===== src/rtl/debug_register_dumper.sv =====
// Debug-port register dumper: sweeps the register file, captures each word and
// streams it MSB-first as bytes over a valid/ready handshake to the UART transmitter.
//
// state   | meaning
// IDLE    | waiting for i_start
// WAIT_RD | read address driven, counting down until the read data is settled
// SEND    | presenting the captured word byte by byte
// DONE    | one-cycle completion pulse, then back to IDLE
module debug_register_dumper #(
  parameter int CANT_REGISTROS      = 32,
  parameter int CANT_BITS_REGISTROS = 32,
  parameter int CANT_BYTES          = CANT_BITS_REGISTROS / 8,
  parameter int READ_WAIT           = 2,
  localparam int AW = (CANT_REGISTROS > 1) ? $clog2(CANT_REGISTROS) : 1
) (
  input  logic                           i_clock,
  input  logic                           i_reset,
  input  logic                           i_start,
  output logic [AW-1:0]                  o_reg_read_addr,
  input  logic [CANT_BITS_REGISTROS-1:0] i_reg_data,
  output logic [7:0]                     o_tx_data,
  output logic                           o_tx_valid,
  input  logic                           i_tx_ready,
  output logic                           o_busy,
  output logic                           o_done
);

  localparam int CW = (READ_WAIT > 1) ? $clog2(READ_WAIT) : 1;
  localparam int IW = (CANT_BYTES > 1) ? $clog2(CANT_BYTES) : 1;
  localparam logic [CW-1:0] WAIT_LOAD = CW'(READ_WAIT - 1);
  localparam logic [IW-1:0] LAST_BYTE = IW'(CANT_BYTES - 1);
  localparam logic [AW-1:0] LAST_ADDR = AW'(CANT_REGISTROS - 1);

  typedef enum logic [1:0] {IDLE, WAIT_RD, SEND, DONE} state_t;

  state_t                         state;
  logic [CANT_BITS_REGISTROS-1:0] captured;
  logic [CANT_BITS_REGISTROS-1:0] captured_next;
  logic [IW-1:0]                  byte_idx;
  logic [CW-1:0]                  wait_cnt;

  // The captured word is shifted as bytes go out, so the byte on the wire is always the top byte.
  assign captured_next = captured << 8;

  always_ff @(posedge i_clock or posedge i_reset) begin
    if (i_reset) begin
      state           <= IDLE;
      o_reg_read_addr <= '0;
      o_tx_data       <= '0;
      o_tx_valid      <= 1'b0;
      o_busy          <= 1'b0;
      o_done          <= 1'b0;
      captured        <= '0;
      byte_idx        <= '0;
      wait_cnt        <= '0;
    end else begin
      o_done <= 1'b0;
      case (state)
        IDLE: begin
          if (i_start) begin
            state           <= WAIT_RD;
            o_reg_read_addr <= '0;
            wait_cnt        <= WAIT_LOAD;
            o_busy          <= 1'b1;
          end
        end
        WAIT_RD: begin
          if (wait_cnt == '0) begin
            captured <= i_reg_data;
            state    <= SEND;
          end else begin
            wait_cnt <= wait_cnt - 1'b1;
          end
        end
        SEND: begin
          if (!o_tx_valid) begin
            o_tx_valid <= 1'b1;
            o_tx_data  <= captured[CANT_BITS_REGISTROS-1 -: 8];
          end else if (i_tx_ready) begin
            if (byte_idx != LAST_BYTE) begin
              byte_idx  <= byte_idx + 1'b1;
              captured  <= captured_next;
              o_tx_data <= captured_next[CANT_BITS_REGISTROS-1 -: 8];
            end else begin
              byte_idx   <= '0;
              o_tx_valid <= 1'b0;
              if (o_reg_read_addr != LAST_ADDR) begin
                o_reg_read_addr <= o_reg_read_addr + 1'b1;
                wait_cnt        <= WAIT_LOAD;
                state           <= WAIT_RD;
              end else begin
                o_reg_read_addr <= '0;
                o_busy          <= 1'b0;
                o_done          <= 1'b1;
                state           <= DONE;
              end
            end
          end
        end
        DONE: begin
          state <= IDLE;
        end
        default: state <= IDLE;
      endcase
    end
  end

endmodule


===== config.mk =====
export PLATFORM = ihp-sg13g2
export DESIGN_NAME = debug_register_dumper
export DESIGN_NICKNAME = d
export VERILOG_FILES = /design/src/rtl/debug_register_dumper.sv
export SDC_FILE = /design/constraint.sdc
export NUM_CORES = 1
export LEC_CHECK = 0
export BUFFER_PORTS_ARGS = -buffer_cell sg13g2_buf_1
export CORE_MARGIN = 20
export CORE_UTILIZATION = 55
export DETAILED_ROUTE_END_ITERATION = 7
export PLACE_DENSITY = 0.78
export SLEW_MARGIN = 20
export SYNTH_ARGS = -nofsm -noshare
export SYNTH_HDL_FRONTEND = slang
export SYNTH_SLANG_ARGS = --single-unit

===== constraint.sdc =====
create_clock -name i_clock -period 2.26 [get_ports i_clock]
set_clock_uncertainty 0.1 [all_clocks]
set_input_delay 0.565 -clock i_clock [delete_from_list [all_inputs] [get_ports i_clock]]
set_output_delay 0.565 -clock i_clock [all_outputs]
set_load 0.05 [all_outputs]

==> impl_results.md, run 1 <==
- Run status: finished clean
- Layout fillers: 383
- Placer Congestion: 0.533
- # diodes: 0
- Die W: 132 µm
- PD cells: 650 nW/µm²
- Io pins: 52
- Crit-path cells: nand2b_2 > buf_1 > buf_1 > mux2_1 > mux2_1
- Post-cts sizing count: 0
- Final hold vios: 0
- Top-area cell type share of the netlist area: 56.2%
- Worst Setup End Kind: flip-flop
- CTS clk-pin slew, worst paths: 0.05 ns
- Antenna viol nets, final: 0
- Top FF cell, synth: dfrbpq_1
- Yosys top cell by area: dfrbpq_1
- Drt wl/cell: 25.0 µm
- Tap Count: 0
- Clock Sinks: 53
- Total gr overflow: 0
- Core area: 7930 µm²
- Row cnt: 23
- Period Utilization, post-route: 64.2%
- Vias in the first global route: 1768
- Crit path max-delay cell type: dfrbpq_1
- Setup TNS: 0 ns
- Synthesized flop and latch total: 53
- Nets: 315
- Cell family with most CP delay: buffers and inverters
- RSZ-0062 raised after global routing: false
- Most frequent cell after synthesis: mux2_1
- Startpoint types: flip-flop
- Req. time, crit path: 2.28 ns
- Synth Net Count: 242
- Initial antenna violation count: 0
- Worst skew pair latency: 0.23 ns
- CP bufs+invs: 2
- Final wirelength: 6990 µm
- Synth top cells by count: mux2_1 (65), dfrbpq_1 (53), nand2_1 (20)
- Largest net degree at the start of global routing: 9
- Slew Limit Fails: 0
- Seq/Total Area, Yosys: 56.2%
- Min Tclk post-route: 1.45 ns
- Worst path arrival time: 1.47 ns
- Final setup violation count: 0
- Area growth syn-to-layout: 11.9%
- Via count: 1606
- First-pass GRT wire length: 11100 µm
- Overall routing resource usage: 5.77%
- Layout cell share with drive strength beyond 1: 5.71%
- DP HPWL: 5750 µm
- # H-tree levels: 3
- Hold buffer count at cts: 0
- CTS Buf Count: 9
- Mapped Avg Cell Area: 22.4 µm²
- Max-fanout violation count: 0
- DR iter-0 viols: 71
- Chip Height: 132 µm
- Worst-margin pin slew: 0.246 ns
- Tot Pwr: 3360 µW
- Syn. warnings: 1
- Post-route DRC: 0
- Post-CTS Setup Repair Bufs: 0
- DR vias/cell: 5.74
- CTS tree: built
- Post-synth cell types: 25
- Synth Instances: 206
- Highest fanout seen on the critical path: 8
- Die area: 17300 µm²
- Post-Syn Area: 4620 µm²
- CTS max path bufs: 2
- Max cap viols: 0
- Peak Freq: 690 MHz
- LEAKAGE: 0.203 µW
- Crit Path Category: reg2reg
- Drt first pass iters: 5
- IO Port Bufs: 51
- Slowest Stage Delay on Critical Path: 0.26 ns
- Slew headroom: 90.2%
- Root buffer cell: buf_4
- Area contributors post-synth: dfrbpq_1 (56%), mux2_1 (26%), o21ai_1 (3.7%)
- VDD IR max: 4750 µV
- Hold crit path type: reg2reg
- Initial Utilization: 58.3%
[stage by stage]
step,cells,cell area (µm²),setup WS [ns],hold WS [ns],util [%]
floorplan,206,4620,0.459,0.172,-
global placement,268,5020,0.735,0.178,63.4
detailed placement,268,5020,0.712,0.181,63.4
CTS,280,5170,0.789,0.194,65.2
global route,280,5170,0.732,0.214,65.2
finish,280,5170,0.810,0.191,65.2
[kinds of logic after synthesis]
family / Yosys count / share of synthesized area (%)
buf+inv: 15 / 3.53
flops: 53 / 56.2
xor+xnor: 2 / 0.628
simple gates: 49 / 9.66
compound gates: 22 / 4.44
mux: 65 / 25.5
[path summary, 6_finish.rpt]
kind	startpoint	endpoint	slack [ns]	depth (start not counted)
setup reg to reg	state[0]$_DFFE_PP0P_	captured[15]$_DFFE_PP0P_	0.81	5
hold reg to reg	o_busy$_DFFE_PP0P_	o_busy$_DFFE_PP0P_	0.19	2
hold / removal	o_busy$_DFFE_PP0P_	o_busy$_DFFE_PP0P_	0.19	2
max in group asynchronous	i_reset	o_reg_read_addr[3]$_DFFE_PP0P_	1.04	5
min in group asynchronous	i_reset	captured[2]$_DFFE_PP0P_	0.56	2
setup / recovery	state[0]$_DFFE_PP0P_	captured[15]$_DFFE_PP0P_	0.81	5
[layout make-up]
class / instances / area, µm² / area share, %
Clock buffer: 9 / 131 / 2.53
Clock inverter: 3 / 16.3 / 0.316
Timing Repair Buffer: 71 / 535 / 10.4
Multi-Input combinational cell: 138 / 1860 / 36.0
Inverter: 6 / 32.7 / 0.632
Sequential cell: 53 / 2600 / 50.2
[worst reg2reg max path: stages (launching register included)]
cell and delay [ns]:
dfrbpq_1 0.26, nand2b_2 0.18, buf_1 0.21, buf_1 0.25
mux2_1 0.22, mux2_1 0.12
[metal layers]
metal | GRT usage (%) | part of all wire (%) | routed length, µm | vias up
Metal5 | 0 | 0 | 0 | -
Metal4 | 0 | 0.82 | 57 | 0
Metal3 | 9.09 | 43 | 3010 | 4
Metal2 | 14.7 | 56 | 3930 | 683
Metal1 | - | - | - | 919
[sequential cells by signal, summed over array words and instances, names as in the netlist]
register	flops
o_tx_valid	1
o_reg_read_addr	5
byte_idx	2
o_busy	1
state	2
captured	32
o_done	1
o_tx_data	8
wait_cnt	1
[power breakdown]
| part | total [µW] | switching, µW | internal [µW] |
|---|---|---|---|
| sequential | 2000 | 159 | 1840 |
| clock | 338 | 187 | 151 |
| combinational | 1030 | 474 | 554 |
[placed cells by master, fill, tap and decap left out, drive strengths merged]
master,instances
nor2,4
nand2b,3
a21o,1
a22oi,1
mux2,65
and3,1
and2,3
nor2b,3
a21oi,1
inv,9
nand2,20
buf,80
xnor2,1
or2,1
and4,2
nand3,6
nor3,1
o21ai,19
dfrbpq,53
xor2,1
nand4,4
or3,1
(Power assumes the default switching activity.)
==> inputs of run 2 (changes only) <==
--- a/config.mk
+++ b/config.mk
@@ -7,9 +7,9 @@
 export LEC_CHECK = 0
 export BUFFER_PORTS_ARGS = -buffer_cell sg13g2_buf_1
 export CORE_MARGIN = 20
-export CORE_UTILIZATION = 55
+export CORE_UTILIZATION = 50
 export DETAILED_ROUTE_END_ITERATION = 7
-export PLACE_DENSITY = 0.78
+export PLACE_DENSITY = 0.75
 export SLEW_MARGIN = 20
 export SYNTH_ARGS = -nofsm -noshare
 export SYNTH_HDL_FRONTEND = slang
==> constraint.sdc (replaced) <==
create_clock -name i_clock -period 1.2 [get_ports i_clock]
set_clock_uncertainty 0.1 [all_clocks]
set_input_delay 0.3 -clock i_clock [delete_from_list [all_inputs] [get_ports i_clock]]
set_output_delay 0.3 -clock i_clock [all_outputs]
set_load 0.05 [all_outputs]
==> run 2 against run 1 <==
Combinational power increased by 99%. Wire length grew 6.3%. Sequential power grew 89%. Via count grew 3.0%. Non-clock buffer count rose by 7. Critical endpoint is now o_reg_read_addr[0]. Hold slack worse by 0.073 ns.
==> impl_results.md, run 2 (synthesis gave the netlist of run 1 again) <==
- Req. time, crit path: 0.80 ns
- # H-tree levels: 3
- Period Utilization, post-route: 93.5%
- Max-fanout violation count: 0
- DR vias/cell: 5.68
- Antenna viol nets, final: 0
- Slew headroom: 90.1%
- Layout cell share with drive strength beyond 1: 9.28%
- Startpoint types: flip-flop
- Via count: 1654
- Initial antenna violation count: 0
- Run status: finished clean
- WHS: 0.118 ns
- Core area: 8670 µm²
- Peak Freq: 891 MHz
- Drt first pass iters: 4
- # diodes: 0
- Drt wl/cell: 25.5 µm
- Nets: 322
- DP HPWL: 5860 µm
- Slew Limit Fails: 0
- Area growth syn-to-layout: 15.0%
- Slowest Stage Delay on Critical Path: 0.25 ns
- Metal2 WL: 4230 µm
- PD cells: 1230 nW/µm²
- Worst path arrival time: 0.72 ns
- Most common cell after layout, fill and taps aside: buf_1
- Worst Setup End Kind: output port
- DR iter-0 viols: 105
- Overall routing resource usage: 5.89%
- CTS max path bufs: 2
- Total gr overflow: 0
- Top flop regs: captured (32), o_tx_data (8), o_reg_read_addr (5)
- Io pins: 52
- Hold buffer count at cts: 0
- Layout fillers: 447
- Tap Count: 0
- LEAKAGE: 0.239 µW
- Commonest non-fill, non-tap cells in the layout: buf_1 (72), mux2_1 (65), dfrbpq_1 (51)
- IO Port Bufs: 51
- Row cnt: 24
- Setup TNS: 0 ns
- CTS clk-pin slew, worst paths: 0.05 ns
- Placer Congestion: 0.497
- VDD IR max: 6880 µV
- Root buffer cell: buf_4
- CTS tree: built
- Hold crit path type: in2reg
- Final wirelength: 7430 µm
- Crit-path cells: buf_1
- WL Metal4: 91 µm
- Die W: 136 µm
- Crit path max-delay cell type: dfrbpq_1
- CP bufs+invs: 1
- First-pass GRT wire length: 11700 µm
- Post-CTS Setup Repair Bufs: 0
- Crit Path Category: reg2out
- Final hold vios: 0
- Post-route DRC: 0
- Min Tclk post-route: 1.12 ns
- Post-cts sizing count: 0
- Reg with most FFs: captured
- Worst-margin pin slew: 0.248 ns
- Max cap viols: 0
- Placed cell area: 5140 µm²
- Worst skew pair latency: 0.23 ns
- Final instance area: 5310 µm²
- Final setup violation count: 0
- Highest fanout seen on the critical path: 7
- Chip Height: 136 µm
- Clock Sinks: 53
- Max FFs per register: 32
- Wire length on Metal3: 3110 µm
- Initial Utilization: 53.3%
- Vias in the first global route: 1833
- Largest net degree at the start of global routing: 9
- RSZ-0062 raised after global routing: false
- Die area: 18500 µm²
- CTS Buf Count: 9
- Cell family with most CP delay: flip-flops
==> run 2: changes by cell type in the layout (fill, tap and decap cells not counted), sizes merged <==
cell	previous run	this run
buf	80	91
==> run 2: through the flow <==
stage	cells	utilization, %	total power, µW	worst slack, ns
finish	291	61.3	6510	0.0778
global route	291	61.3	6840	0.0146
CTS	291	61.3	6570	0.0643
detailed placement	275	59.3	5880	-0.00340
global placement	275	59.3	5810	0.0171
floorplan	206	-	5470	-0.0185
==> run 2: cell type report <==
type | count | area (µm²) | area share (%)
clock buffer | 13 | 160 | 3.01
clock inverter | 3 | 16.3 | 0.307
inverter | 6 | 34.5 | 0.649
multi-input combinational | 138 | 1860 | 35.1
sequential | 53 | 2600 | 48.9
timing repair buffer | 78 | 639 | 12.0
==> run 2: routing by layer <==
layer   global-route usage (%)  part of all wire [%]  up-vias
Metal5                       0                     0        -
Metal1                       -                     -      937
Metal3                    8.70                    42       10
Metal2                    15.7                    57      707
Metal4                       0                   1.2        0
==> run 2: report_power, final <==
group | internal (µW) | switching, µW
sequential | 3460 | 313
clock | 321 | 372
combinational | 1130 | 918
==> run 2: path summary, 6_finish.rpt <==
kind                                                       end  cells after the start  slack, ns                      startpoint
worst max-delay path                        o_reg_read_addr[0]                      1       0.08  o_reg_read_addr[0]$_DFFE_PP0P_
worst min-delay path                   captured[6]$_DFFE_PP0P_                      3       0.12                   i_reg_data[6]
worst max register to register        captured[18]$_DFFE_PP0P_                      5       0.08         byte_idx[0]$_DFFE_PP0P_
worst min register to register         captured[6]$_DFFE_PP0P_                      2       0.20         captured[6]$_DFFE_PP0P_
max in group asynchronous       o_reg_read_addr[1]$_DFFE_PP0P_                      3       0.46                         i_reset
min in group asynchronous              captured[5]$_DFFE_PP0P_                      2       0.22                         i_reset
==> run 2: worst reg2reg max path, stage delays in order, from the launching register on <==
cell and delay [ns]:
dfrbpq_1 0.24, and2_1 0.15, nor3_2 0.06, nor2_2 0.09, buf_2 0.17, mux2_1 0.19
==> inputs of run 3 (changes only) <==
--- a/config.mk
+++ b/config.mk
@@ -7,9 +7,9 @@
 export LEC_CHECK = 0
 export BUFFER_PORTS_ARGS = -buffer_cell sg13g2_buf_1
 export CORE_MARGIN = 20
-export CORE_UTILIZATION = 50
+export CORE_UTILIZATION = 45
 export DETAILED_ROUTE_END_ITERATION = 7
-export PLACE_DENSITY = 0.75
+export PLACE_DENSITY = 0.68
 export SLEW_MARGIN = 20
 export SYNTH_ARGS = -nofsm -noshare
 export SYNTH_HDL_FRONTEND = slang
==> run 3 against run 2 <==
Sequential cell count did not move. First-iteration DRC count fell by 19%. Critical endpoint is now captured[31]$_DFFE_PP0P_. Final cell count rose by 0.69%. Hold slack got worse by 0.0016 ns.
==> impl_results.md, run 3 (synthesis gave the netlist of run 1 again) <==
- # H-tree levels: 3
- Hold buffer count at cts: 0
- Max cap viols: 0
- DP HPWL: 6010 µm
- Min Tclk post-route: 1.12 ns
- PD cells: 1220 nW/µm²
- Max-fanout violation count: 0
- Crit Path Category: reg2reg
- Reg with most FFs: captured
- CTS max path bufs: 2
- VDD IR max: 9520 µV
- Peak Freq: 891 MHz
- Final setup violation count: 0
- CTS Buf Count: 9
- Global routing's busiest layer: Metal2
- Post-CTS Setup Repair Bufs: 0
- DR vias/cell: 5.74
- Die area: 20000 µm²
- Startpoint types: flip-flop
- Final wirelength: 7570 µm
- First-pass GRT wire length: 11900 µm
- Antenna viol nets, final: 0
- Tap Count: 0
- Req. time, crit path: 1.21 ns
- DR iter-0 viols: 85
- Core area: 9910 µm²
- Commonest non-fill, non-tap cells in the layout: buf_1 (73), mux2_1 (65), dfrbpq_1 (51)
- Io pins: 52
- Metal4 Use GR: 0%
- Post-cts sizing count: 0
- Overall routing resource usage: 5.46%
- R2R depth: 5
- Clock Sinks: 53
- Worst Setup End Kind: flip-flop
- Highest fanout seen on the critical path: 6
- Vias in the first global route: 1889
- Layout cell share with drive strength beyond 1: 9.56%
- Hold crit path type: in2reg
- Placer Congestion: 0.497
- Total gr overflow: 0
- Die W: 141 µm
- Final hold vios: 0
- CTS tree: built
- Row cnt: 26
- Root buffer cell: buf_4
- Drt wl/cell: 25.8 µm
- Worst path arrival time: 1.14 ns
- RSZ-0062 raised after global routing: false
- Chip Height: 141 µm
- Via count: 1681
- IO Port Bufs: 51
- Slew headroom: 90.4%
- CTS clk-pin slew, worst paths: 0.05 ns
- Nets: 324
- Period Utilization, post-route: 93.6%
- Worst Hold Depth: 3
- Post-route DRC: 0
- Placed cell area: 5150 µm²
- Max FFs per register: 32
- # diodes: 0
- Worst-margin pin slew: 0.241 ns
- Run status: finished clean
- Largest net degree at the start of global routing: 9
- Top flop regs: captured (32), o_tx_data (8), o_reg_read_addr (5)
- Initial antenna violation count: 0
- Area growth syn-to-layout: 15.4%
- Initial Utilization: 46.6%
- Slew Limit Fails: 0
- Dpl cells: 277
- Non-filler cells, final: 293
- LEAKAGE: 0.316 µW
- Metal3 GRT Util: 8.15%
- Drt first pass iters: 4
- Most common cell after layout, fill and taps aside: buf_1
- Reg-to-reg setup timing slack: 0.08 ns
- Worst skew pair latency: 0.23 ns
- Final instance area: 5330 µm²
- Metal2 GRT Util: 14.5%
[run 3: changes by cell type in the layout (fill, tap and decap cells not counted), sizes merged]
| cell | delta |
|---|---|
| buf | +2 |
[run 3: final timing paths]
kind,to,start
max,captured[31]$_DFFE_PP0P_,byte_idx[0]$_DFFE_PP0P_
min,captured[0]$_DFFE_PP0P_,i_reg_data[0]
max reg2reg,captured[31]$_DFFE_PP0P_,byte_idx[0]$_DFFE_PP0P_
min reg2reg,o_busy$_DFFE_PP0P_,o_busy$_DFFE_PP0P_
max in group asynchronous,byte_idx[1]$_DFFE_PP0P_,i_reset
min in group asynchronous,captured[3]$_DFFE_PP0P_,i_reset
[run 3: area by class of cell]
class / instances / area, µm²
clock buffers: 13 / 160
clock inverters: 3 / 16.3
fillers: 552 / 4580
inverters: 6 / 34.5
multi-input cells: 138 / 1860
flip-flops and latches: 53 / 2600
repair buffers: 80 / 655
[run 3: metal layers]
layer / up-vias / routed length (µm) / part of all wire [%]
Metal2: 720 / 4290 / 57
Metal4: 0 / 101 / 1.3
Metal3: 22 / 3180 / 42
Metal1: 939 / - / -
Metal5: - / 0 / 0
[run 3: critical path, stage by stage (launching register included)]
cell	delay, ns
dfrbpq_1	0.24
and2_1	0.15
nor3_2	0.07
nor2_2	0.11
buf_2	0.16
mux2_1	0.18
[run 3: metrics by stage]
step                power [µW]  util [%]  setup slack, ns  setup TNS (ns)  hold slack [ns]
finish                    6530      53.8           0.0772               0            0.117
CTS                       6600      53.8           0.0691               0            0.101
floorplan                 5470         -          -0.0185          -0.368            0.172
global placement          5830      52.0          0.00448               0            0.179
global route              6850      53.8           0.0171               0            0.103
detailed placement        5890      52.0          -0.0197          -0.109            0.182
[run 3: power by group]
part / total [µW] / internal [µW] / switching, µW
Clock: 695 / 321 / 373
Combinational: 2060 / 1140 / 922
Sequential: 3770 / 3460 / 308
